$ cat src/rtl/ram_seg7_scan.sv
// Scans four RAM bytes as 8 hex digits on a multiplexed 7-segment display, with dark guard gaps between digits.
// Latency: outputs are registered one cycle behind the FSM; the input bytes are snapshotted once per frame.
module ram_seg7_scan #(
    parameter int SCAN_DIV    = 50000,
    parameter int GUARD       = 2,
    parameter bit SEG_ACT_LOW = 1'b1,
    parameter bit DIG_ACT_LOW = 1'b1
) (
    input  logic       clk,
    input  logic       rst,
    input  logic [7:0] ram20,
    input  logic [7:0] ram21,
    input  logic [7:0] ram22,
    input  logic [7:0] ram23,
    input  logic [3:0] dp_en,
    input  logic       blank,
    output logic [6:0] seg,
    output logic       dp,
    output logic [7:0] dig,
    output logic       frame
);

    typedef enum logic [1:0] {S_LOAD, S_GUARD, S_SHOW} state_t;

    localparam logic [15:0] SHOW_LAST  = 16'(SCAN_DIV - 1);
    localparam logic [15:0] GUARD_LAST = 16'(GUARD - 1);

    state_t      state;
    logic [15:0] cnt;
    logic [2:0]  idx;
    logic [31:0] sh_ram;
    logic [3:0]  sh_dp;

    logic [7:0] cur_byte;
    logic [3:0] nib;
    logic [6:0] seg_hi;
    logic       lit;

    always_comb begin
        cur_byte = sh_ram[{idx[2:1], 3'b000} +: 8];
        nib      = idx[0] ? cur_byte[7:4] : cur_byte[3:0];
        lit      = (state == S_SHOW) && !blank;
        case (nib)
            4'h0: seg_hi = 7'h3F;
            4'h1: seg_hi = 7'h06;
            4'h2: seg_hi = 7'h5B;
            4'h3: seg_hi = 7'h4F;
            4'h4: seg_hi = 7'h66;
            4'h5: seg_hi = 7'h6D;
            4'h6: seg_hi = 7'h7D;
            4'h7: seg_hi = 7'h07;
            4'h8: seg_hi = 7'h7F;
            4'h9: seg_hi = 7'h6F;
            4'hA: seg_hi = 7'h77;
            4'hB: seg_hi = 7'h7C;
            4'hC: seg_hi = 7'h39;
            4'hD: seg_hi = 7'h5E;
            4'hE: seg_hi = 7'h79;
            default: seg_hi = 7'h71;
        endcase
    end

    always_ff @(posedge clk) begin
        if (!rst) begin
            state  <= S_LOAD;
            cnt    <= 16'd0;
            idx    <= 3'd0;
            sh_ram <= 32'd0;
            sh_dp  <= 4'd0;
            seg    <= {7{SEG_ACT_LOW}};
            dp     <= SEG_ACT_LOW;
            dig    <= {8{DIG_ACT_LOW}};
            frame  <= 1'b0;
        end else begin
            case (state)
                S_LOAD: begin
                    sh_ram <= {ram23, ram22, ram21, ram20};
                    sh_dp  <= dp_en;
                    cnt    <= 16'd0;
                    state  <= S_GUARD;
                end
                S_GUARD: begin
                    if (cnt == GUARD_LAST) begin
                        cnt   <= 16'd0;
                        state <= S_SHOW;
                    end else begin
                        cnt <= cnt + 16'd1;
                    end
                end
                default: begin
                    if (cnt == SHOW_LAST) begin
                        cnt <= 16'd0;
                        idx <= idx + 3'd1;
                        // idx wraps 7 -> 0 naturally at the end of the frame
                        state <= (idx == 3'd7) ? S_LOAD : S_GUARD;
                    end else begin
                        cnt <= cnt + 16'd1;
                    end
                end
            endcase

            seg   <= (lit ? seg_hi : 7'h00) ^ {7{SEG_ACT_LOW}};
            dp    <= (lit && idx[0] && sh_dp[idx[2:1]]) ^ SEG_ACT_LOW;
            dig   <= (lit ? (8'h01 << idx) : 8'h00) ^ {8{DIG_ACT_LOW}};
            frame <= (state == S_LOAD);
        end
    end

endmodule

$ cat config.mk
export PLATFORM = asap7
export DESIGN_NAME = ram_seg7_scan
export DESIGN_NICKNAME = d
export VERILOG_FILES = /design/src/rtl/ram_seg7_scan.sv
export SDC_FILE = /design/constraint.sdc
export NUM_CORES = 1
export LEC_CHECK = 0
export ABC_AREA = 1
export ABC_CLOCK_PERIOD_IN_PS = 240
export BUFFER_PORTS_ARGS = -buffer_cell BUFx2_ASAP7_75t_R
export CORE_MARGIN = 0.75
export CORE_UTILIZATION = 25
export CORNER = TC
export DETAILED_ROUTE_END_ITERATION = 8
export GPL_TIMING_DRIVEN = 0
export SLEW_MARGIN = 20
export SYNTH_ARGS = -nofsm -noshare
export SYNTH_HDL_FRONTEND = slang
export SYNTH_SLANG_ARGS = --single-unit
$ cat constraint.sdc
# times in ps, capacitances in fF
create_clock -name clk -period 240 [get_ports clk]
set_input_delay 36 -clock clk [delete_from_list [all_inputs] [get_ports clk]]
set_output_delay 36 -clock clk [all_outputs]
set_load 2 [all_outputs]
# Word level (Yosys, flattened, before mapping)
# Memories as Yosys holds them, arrays and structs flattened.
# Cells that the tools add are included.
[totals] regBits=74 mem_bits_ro=112 inputBits=39 out_inout_bits=17 elab_cells=46 mem_count=1
[classes] add_sub_neg=2 n_lt_le_gt_ge=1 n_eq_ne=6 n_shift=2 muxes=12 bitwise=4 reduce_logical=9
[mem_list] name="(no name shown)" words=16 word_bits=7 rd=1 rd_ports_with_merged_regs=0 write_ports=0 line_no="43" text="case (nib)"
[ops] op="two-way mux 16 bit" n=2
[ops] op="one-hot mux 16 bit (2 select lines)" n=1
[ops] op="indexed part select 32 x 6 -> 8 bit" n=1
[ops] op="adder 16 x 1 -> 16 bit (second input constant)" n=1
[ops] op="== test 16 x 1 -> 1 bit (second input constant)" n=1
[ops] op="== test 16 bit (second input constant)" n=1
[ops] op="two-way mux 8 bit" n=1
[ops] op="NOT 8 bit" n=1
[ops] op="left shift 1 x 3 -> 8 bit (first input constant)" n=1
[ops] op="two-way mux 7 bit" n=1
[ops] op="NOT 7 bit" n=1
[ops] op="two-way mux 2 bit" n=2
[ops] op="two-way mux 4 bit" n=1
[ops] op="one-hot mux 2 bit (2 select lines)" n=1
[ops] op="AND reduction 2 bit" n=2
[ops] op="adder 3 x 1 -> 3 bit (second input constant)" n=1
[ops] op="== test 3 bit (second input constant)" n=1
[ops] op="logical AND 1 bit" n=3
[ops] op="less-than comparator 2 x 3 -> 1 bit (second input constant)" n=1
[ops] op="nonzero test 3 bit" n=1
[ops] op="binary-select mux 1 bit (select 2 bit)" n=1
[ops] op="== test 2 x 1 -> 1 bit (second input constant)" n=1
[ops] op="== test 2 bit (second input constant)" n=1
[ops] op="logical NOT 2 bit" n=1
[ops] op="5 further kinds" n=7

# Longest topological paths before layout
# Gate-level depths: netlist of run 1.
[depth] depth_word=5 mapped_depth=12 ltp_nobuf=11

# Worst setup path after synthesis of run 1
# Ideal clock, no wire load.
[synth_path] path_type="register to register" from="reg idx[2]" to="reg seg[6]" setup_ps=21.2 arrival_ps=250.6 t_required_ps=218.8 slack_ps=-31.8 stages_incl_launch_ff=11 n_path_buf=2 synth_period_minus_slack_ps=271.8 cell_sequence="DFFHQNx1 > BUFx12f > INVx5 > BUFx12f > AO21x1 > AOI21x1 > OAI21x1 > NAND2x2 > INVx4 > OR3x1 > NAND3x1"
[synth_via] elab_chain_cells=5
[synth_lines] element="start, declared" line_no="30" text="logic [2:0] idx;"
[synth_lines] element="start signal, assigned" line_no="93" text="idx <= idx + 3'd1;"
[synth_lines] element="indexed part select 32 x 6 -> 8 bit" line_no="40" text="cur_byte = sh_ram[{idx[2:1], 3'b000} +: 8];"
[synth_lines] element="two-way mux 4 bit" line_no="41" text="nib = idx[0] ? cur_byte[7:4] : cur_byte[3:0];"
[synth_lines] element="memory (16 x 7 bit)"
[synth_lines] element="two-way mux 7 bit" line_no="102" text="seg <= (lit ? seg_hi : 7'h00) ^ {7{SEG_ACT_LOW}};"
[synth_lines] element="NOT 7 bit (no source line)"
[synth_lines] element="end signal, assigned" line_no="70" text="seg <= {7{SEG_ACT_LOW}};"
[synth_lines] element="end signal, assigned" line_no="102"
[synth_lines] element="end, declared" line_no="17" text="output logic [6:0] seg,"
# Every way passes these cells.
# A chain may end at the register's enable or synchronous reset.

# Final worst setup path of run 1
[layout_path] from="reg idx[1]" to="reg seg[1]"
# Same word-level chain as after synthesis.

==> qor.txt, run 1 <==
WORST SETUP PATH
---------------------------------------------------------------------------------------
Arrival time at the worst endpoint                                               335 ps
Critical path launch point type                                                    flop
Type of the setup path with the least slack                                flop to flop
Largest incremental delay on the critical path                                    56 ps
Worst path required time                                                         292 ps
Critical path cell sequence                                                BUFx6f -> BUFx12f -> AOI21x1 -> AND2x2 -> OAI21x1 -> AND2x4 -> NAND2x2 -> OAI21x1 -> AO21x1 -> NAND2x2
Critical path endpoint category                                                    flop
Crit path max-delay cell type                                              DFFHQNx1_ASAP7_75t_R
Worst Path Max Fanout                                                                 8
Reg2reg setup slack                                                              -43 ps

CTS
---------------------------------------------------------------------------------------
CTS tree                                                                           done
Clock slew at the register clock pins of the worst setup and hold paths           22 ps
Root buf cell                                                              BUFx4_ASAP7_75t_R
Clock net sink count                                                                 74
CTS H-tree lvls                                                                       3
Skew-Pair Late Insertion Delay                                                    64 ps
CTS buffer count                                                                      9
Buffers from clock root to sink, at most                                              2

SYNTHESIS
---------------------------------------------------------------------------------------
Post-synth ARST share                                                                 0
Proportion of netlist area held by the largest area contributor                  0.3875
Cells taking the most area after synthesis                                 DFFHQNx1_ASAP7_75t_R, AO22x1_ASAP7_75t_R, INVx1_ASAP7_75t_R, NOR2x1_ASAP7_75t_R, AOI21x1_ASAP7_75t_R
Dominant cell type by area after synthesis                                 DFFHQNx1_ASAP7_75t_R
Synthesis warning total                                                               1
Sequential cell area fraction in the yosys report                                0.3875
Number of synthesized register bits                                                  74
Count of cell types in the netlist                                                   33
Netlist Area Pre-Place                                                        55.68 µm²
Mean instance size in the synthesized netlist                                0.1298 µm²
Nets in the synthesized netlist                                                     468
Number of standard cells after synthesis                                            429
Primary flip-flop cell chosen by synthesis mapping                         DFFHQNx1_ASAP7_75t_R

STA
---------------------------------------------------------------------------------------
Setup violation total in the final timing report                                     18
Shortest period the worst path allows                                          282.7 ps
Remaining max-slew budget at the tightest pin                                    0.8047
Tcrit/Tclk final                                                                  1.178
Slew of the pin with the lowest slew margin                                    62.48 ps
Number of pins exceeding their max-slew limit in the final report                     0
Setup repair after global routing missed its margin                                 yes
Number of hold violations in the final report                                         0
Worst-case clock skew                                                          4.404 ps
Maximum clock frequency                                                       3.537 GHz
Setup slack of the critical path after layout                                 -42.75 ps

DIE
---------------------------------------------------------------------------------------
Overall die height                                                             16.42 µm
Placement row count                                                                  55
Die Outline Area                                                              269.7 µm²
Horizontal extent of the die                                                   16.42 µm
Initial standard-cell utilization of the core                                    0.2516
Placeable core region                                                         221.3 µm²
Number of placed I/O pins                                                            56

FINISH
---------------------------------------------------------------------------------------
Share of layout cells above drive strength 1                                     0.3976
Commonest non-fill, non-tap cells in the layout                            BUFx2_ASAP7_75t_R, INVx1_ASAP7_75t_R, DFFHQNx1_ASAP7_75t_R, BUFx3_ASAP7_75t_R, AO22x1_ASAP7_75t_R
Most common cell after layout, fill and taps aside                         BUFx2_ASAP7_75t_R
Area growth from synthesis to layout                                             29.09%
Fillers                                                                            1039
NumNets Final                                                                       613
Post-route cell area                                                          71.88 µm²
Area occupied by registers                                                    21.58 µm²
Number of antenna diodes                                                              0
Multi-input gate area in the final layout                                     28.50 µm²
Post-route insts no fill                                                            686

ROUTING
---------------------------------------------------------------------------------------
Total DRC errors in the routed layout                                                 0
Via density per instance                                                          5.646
Total iterations of the first detailed-routing run                                    4
Number of violations reported at the end of detailed-routing iteration 0             50
M3 layer wire length in the routed design                                        543 µm
Count of vias placed by the detailed router                                        3873
WL M4                                                                             63 µm
ANT nets after route                                                                  0
Average wire length per cell after detail routing                              1.638 µm
Total routed wire length on the M2 layer                                         483 µm
Sum of routed wire length over all layers                                      1.124 mm

GLOBAL ROUTE
---------------------------------------------------------------------------------------
First-pass GRT wire length                                                     1.830 mm
Largest net degree at the start of global routing                                    11
Total Routing Usage GR                                                          0.05428
Vias in the first global route                                                     3945
Total global routing overflow                                                         0

OUTCOME
---------------------------------------------------------------------------------------
Outcome                                                                    complete, but fails checks
Violations in the final reports                                            negative setup slack

PWR
---------------------------------------------------------------------------------------
Total power per unit cell area                                             10480 nW/µm²
Leakage                                                                        69.50 nW
Highest ir drop seen on vdd                                                    2.487 mV

MIN PATH
---------------------------------------------------------------------------------------
Hold crit path type                                                        primary input to flop

PLACED DESIGN
---------------------------------------------------------------------------------------
Estimated wirelength of the detail-placed design                               856.4 µm
Instance area at placement                                                    63.23 µm²
Placer congestion estimate                                                       0.5581
Number of cells after detailed placement                                            593
Port Buf Inserts                                                                     54

FLOW RUN
---------------------------------------------------------------------------------------
Number of maximum-capacitance violations                                              0

## timing repair
item,4_1_cts,5_1_grt
cloned,3,0
hold endpoints to repair,36,0
setup buffers,32,9
resized for setup,11,9
pin swaps,34,28
setup endpoints to repair,24,56
hold buffers,36,0
## critical path, delay by kind of cell, from the launching register on
family,cells,cell delay [ps]
buffers and inverters,2,51
and+or+nand+nor,4,83
DFF,1,56
AOI/OAI and AO/OA,4,77
## stage by stage
stage	util	TNS, ps	hold slack (ps)	worst slack, ps	power (mW)
floorplan	-	-249.8	45.10	-29.85	0.5143
global placement	0.2857	-550.6	61.87	-51.42	0.5363
detailed placement	0.2857	-663.0	62.09	-54.15	0.5385
CTS	0.3192	-327.3	2.022	-41.83	0.7559
global route	0.3248	-559.6	1.077	-52.71	0.7779
finish	0.3248	-323.6	4.670	-42.75	0.7532
## synthesized netlist by cell type (7+ instances only)
| master | n |
|---|---|
| DFFHQNx1_ASAP7_75t_R | 74 |
| AO22x1_ASAP7_75t_R | 36 |
| BUFx2_ASAP7_75t_R | 10 |
| OAI21x1_ASAP7_75t_R | 18 |
| XOR2x2_ASAP7_75t_R | 10 |
| NOR2x1_ASAP7_75t_R | 36 |
| NAND2x1_ASAP7_75t_R | 32 |
| INVx1_ASAP7_75t_R | 84 |
| AND2x2_ASAP7_75t_R | 9 |
| AOI21x1_ASAP7_75t_R | 24 |
| AND3x1_ASAP7_75t_R | 7 |
| NAND2x2_ASAP7_75t_R | 11 |
| OR3x1_ASAP7_75t_R | 7 |
| AO21x1_ASAP7_75t_R | 19 |
## where the power goes
group | switching, mW | total [mW] | internal (mW)
sequential | 0.0145 | 0.406 | 0.392
clock | 0.116 | 0.207 | 0.0907
combinational | 0.0714 | 0.140 | 0.0685
## area by class of cell
class | count | area share
Tap cell | 110 | 0.04462
Clock buffer | 13 | 0.01805
Multi-Input combinational cell | 248 | 0.3966
Buffer | 20 | 0.03469
Sequential cell | 74 | 0.3002
Inverter | 87 | 0.05659
Timing Repair Buffer | 134 | 0.1493
## sequential cells by signal (all words and copies together), names as in the netlist
register	cells
state	2
idx	3
dp	1
seg	7
cnt	16
sh_dp	4
sh_ram	32
frame	1
dig	8
## path summary, 6_finish.rpt
kind,startpoint,endpoint,depth (start not counted)
worst max register to register,idx[1]$_SDFFE_PN0P_,seg[1]$_SDFF_PN1_,10
worst min-delay path,rst,state[1]$_SDFFE_PN0P_,3
worst min register to register,sh_ram[1]$_SDFFE_PN0P_,sh_ram[1]$_SDFFE_PN0P_,2
worst max-delay path,idx[1]$_SDFFE_PN0P_,seg[1]$_SDFF_PN1_,10
## per-layer routing
layer / track usage / part of all wire / vias up
M4: 0.01570 / 0.056 / 42
M5: 0.02140 / 0.029 / 0
M7: 0 / 0 / -
M3: 0.1060 / 0.48 / 149
M2: 0.1225 / 0.43 / 2019
M6: 0 / 0 / 0
M1: - / - / 1663
## cell families after synthesis
group	after synthesis	share of synthesized area
buffers and inverters	107	0.1147
xor gates and xnor gates	12	0.03456
AOI/OAI and AO/OA	103	0.2163
DFF	74	0.3875
and+or+nand+nor	133	0.2469
(Power assumes the default switching activity.)
==> run 2, diff against run 1 <==
Settings changed: CTS_BUF_LIST set to BUFx8_ASAP7_75t_R.
==> run 2 against run 1 <==
  * The run still ends with negative setup slack unresolved
  * Total power increased by 8.4%
  * Clock skew decreased by 1.4 ps
  * Core utilization shrank 1.3 points
==> qor.txt, run 2 (synthesis gave the netlist of run 1 again) <==
OUTCOME
---------------------------------------------------------------------------------------
Outcome                                                                    complete, but fails checks   unchanged
Violations in the final reports                                            negative setup slack   unchanged

WORST SETUP PATH
---------------------------------------------------------------------------------------
Type of the setup path with the least slack                                flop to flop   unchanged
Critical path endpoint category                                                    flop   unchanged
Critical path cell sequence                                                BUFx6f -> BUFx4 -> NAND2x1 -> AOI21x1 -> OAI21x1 -> AND2x4 -> NAND2x2 -> OAI21x1 -> AO21x1 -> NAND2x2   was BUFx6f -> BUFx12f -> AOI21x1 -> AND2x2 -> OAI21x1 -> AND2x4 -> NAND2x2 -> OAI21x1 -> AO21x1 -> NAND2x2
Worst Path Max Fanout                                                                 8   unchanged
Largest incremental delay on the critical path                                    55 ps   was 56 ps
Arrival time at the worst endpoint                                               326 ps   was 335 ps
Worst path required time                                                         282 ps   was 292 ps
Crit path max-delay cell type                                              DFFHQNx1_ASAP7_75t_R   unchanged
Critical path launch point type                                                    flop   unchanged

STA
---------------------------------------------------------------------------------------
Tcrit/Tclk final                                                                  1.184   was 1.178
Number of pins exceeding their max-slew limit in the final report                     0   unchanged
Setup slack of the critical path after layout                                 -44.08 ps   was -42.75 ps
Number of hold violations in the final report                                         0   unchanged
Remaining max-slew budget at the tightest pin                                    0.8063   was 0.8047
Setup violation total in the final timing report                                     19   was 18
Worst-case clock skew                                                          2.965 ps   was 4.404 ps
Setup repair after global routing missed its margin                                 yes   unchanged
Total negative slack for setup checks                                         -343.1 ps   was -323.6 ps
Shortest period the worst path allows                                          284.1 ps   was 282.7 ps
Maximum clock frequency                                                       3.520 GHz   was 3.537 GHz
Slew of the pin with the lowest slew margin                                    62.00 ps   was 62.48 ps

PWR
---------------------------------------------------------------------------------------
Leakage                                                                        65.97 nW   was 69.50 nW
Highest ir drop seen on vdd                                                    2.567 mV   was 2.487 mV
Net switching fraction of the power                                              0.2508   was 0.2681
Final Total Pwr                                                                816.3 µW   was 753.2 µW
Total power per unit cell area                                             11840 nW/µm²   was 10480 nW/µm²
Design internal power                                                          611.6 µW   was 551.2 µW
Switching power of the nets                                                    204.7 µW   was 201.9 µW
Clock share of power                                                              0.340   was 0.275
Portion of total power attributed to sequential cells                             0.502   was 0.540
Combinational fraction of design power                                            0.158   was 0.186

DIE
---------------------------------------------------------------------------------------
Placement row count                                                                  55   unchanged
Overall die height                                                             16.42 µm   unchanged
Initial standard-cell utilization of the core                                    0.2516   unchanged
Number of placed I/O pins                                                            56   unchanged
Die Outline Area                                                              269.7 µm²   unchanged
Horizontal extent of the die                                                   16.42 µm   unchanged
Placeable core region                                                         221.3 µm²   unchanged

PLACED DESIGN
---------------------------------------------------------------------------------------
Port Buf Inserts                                                                     54   unchanged
Number of cells after detailed placement                                            593   unchanged
Placer congestion estimate                                                       0.5581   unchanged
Estimated wirelength of the detail-placed design                               856.4 µm   unchanged

CTS
---------------------------------------------------------------------------------------
Clock net sink count                                                                 74   unchanged
CTS buffer count                                                                      9   unchanged
Clock slew at the register clock pins of the worst setup and hold paths           15 ps   was 22 ps
Hold buffer count at CTS                                                              0   was 36
CTS tree                                                                           done   unchanged
Buffers from clock root to sink, at most                                              2   unchanged
CTS H-tree lvls                                                                       3   unchanged
Skew-Pair Late Insertion Delay                                                    54 ps   was 64 ps
Root buf cell                                                              BUFx8_ASAP7_75t_R   was BUFx4_ASAP7_75t_R

ROUTING
---------------------------------------------------------------------------------------
Average wire length per cell after detail routing                              1.730 µm   was 1.638 µm
Via density per instance                                                          5.745   was 5.646
Total DRC errors in the routed layout                                                 0   unchanged
Number of violations reported at the end of detailed-routing iteration 0             40   was 50
Total iterations of the first detailed-routing run                                    4   unchanged
ANT nets after route                                                                  0   unchanged
Count of vias placed by the detailed router                                        3677   was 3873
Sum of routed wire length over all layers                                      1.107 mm   was 1.124 mm

FLOW RUN
---------------------------------------------------------------------------------------
Number of maximum-capacitance violations                                              0   unchanged

FINISH
---------------------------------------------------------------------------------------
Share of layout cells above drive strength 1                                     0.3358   was 0.3976
Fillers                                                                            1030   was 1039
Leading registers by flop count                                            sh_ram (32), cnt (16), dig (8)   unchanged
Commonest non-fill, non-tap cells in the layout                            INVx1_ASAP7_75t_R, DFFHQNx1_ASAP7_75t_R, BUFx2_ASAP7_75t_R, AO22x1_ASAP7_75t_R, NOR2x1_ASAP7_75t_R   was BUFx2_ASAP7_75t_R, INVx1_ASAP7_75t_R, DFFHQNx1_ASAP7_75t_R, BUFx3_ASAP7_75t_R, AO22x1_ASAP7_75t_R
Register name with the most flops                                                sh_ram   unchanged
Number of flip-flops under the largest register name                                 32   unchanged
NumNets Final                                                                       567   was 613
Area growth from synthesis to layout                                             23.78%   was 29.09%
Number of antenna diodes                                                              0   unchanged
Most common cell after layout, fill and taps aside                         INVx1_ASAP7_75t_R   was BUFx2_ASAP7_75t_R
Post-route insts no fill                                                            640   was 686

GLOBAL ROUTE
---------------------------------------------------------------------------------------
Vias in the first global route                                                     3716   was 3945
Total Routing Usage GR                                                          0.05321   was 0.05428
Total global routing overflow                                                         0   unchanged
Largest net degree at the start of global routing                                    11   unchanged
First-pass GRT wire length                                                     1.773 mm   was 1.830 mm

MIN PATH
---------------------------------------------------------------------------------------
Hold crit path type                                                        primary input to flop   unchanged

[run 2: power by group through the flow]
stage	combinational (mW)	clock, mW	sequential, mW
2_1_floorplan	0.0952	0	0.419
3_3_place_gp	0.115	0	0.421
3_5_place_dp	0.117	0	0.421
4_1_cts	0.127	0.282	0.410
5_1_grt	0.136	0.293	0.411
6_report	0.129	0.278	0.410
[run 2: critical path, delay by kind of cell (launching register included)]
kind                   cells  cell delay [ps]
AND/OR/NAND/NOR            4               74
buffers and inverters      2               60
AO/OA/AOI/OAI              4               80
flip-flops                 1               55
[run 2: per-stage QoR]
stage	util	hold slack, ps	area, µm²	worst slack, ps
after floorplan	-	45.10	56.09	-29.85
after global placement	0.2857	61.87	63.23	-51.42
after detailed placement	0.2857	62.09	63.23	-54.15
after CTS	0.3082	2.873	68.22	-43.66
after global routing	0.3114	2.779	68.92	-54.43
final	0.3114	4.197	68.92	-44.08
[run 2: area by class of cell]
cell class / instances / area [µm²] / share of cell area
plain buffers: 20 / 2.435 / 0.03533
clock buffers: 11 / 1.925 / 0.02792
clock inverters: 2 / 0.08748 / 0.001269
inverters: 87 / 4.039 / 0.05860
multi-input cells: 248 / 28.37 / 0.4117
flip-flops and latches: 74 / 21.58 / 0.3131
well taps: 110 / 3.208 / 0.04654
repair buffers: 88 / 7.275 / 0.1056
[run 2: final timing paths]
check | start | endpoint | slack (ps) | cells past startpoint
max | idx[1]$_SDFFE_PN0P_ | seg[1]$_SDFF_PN1_ | -44 | 10
min | ram23[7] | sh_ram[31]$_SDFFE_PN0P_ | 4 | 2
max reg2reg | idx[1]$_SDFFE_PN0P_ | seg[1]$_SDFF_PN1_ | -44 | 10
min reg2reg | sh_ram[1]$_SDFFE_PN0P_ | sh_ram[1]$_SDFFE_PN0P_ | 65 | 2
[run 2: repair_timing]
item | in CTS | in global routing
pin swaps | 22 | 17
setup buffers | 26 | 6
resized for setup | 8 | 3
endpoints found under the setup margin | 24 | 56
gates cloned | 2 | 0
[run 2: routing by layer]
metal	track usage	vias to the layer above	wire [µm]
M5	0.02571	0	43
M2	0.1194	1938	477
M6	0	0	0
M7	0	-	0
M3	0.1025	129	528
M4	0.01348	39	57
M1	-	1571	-
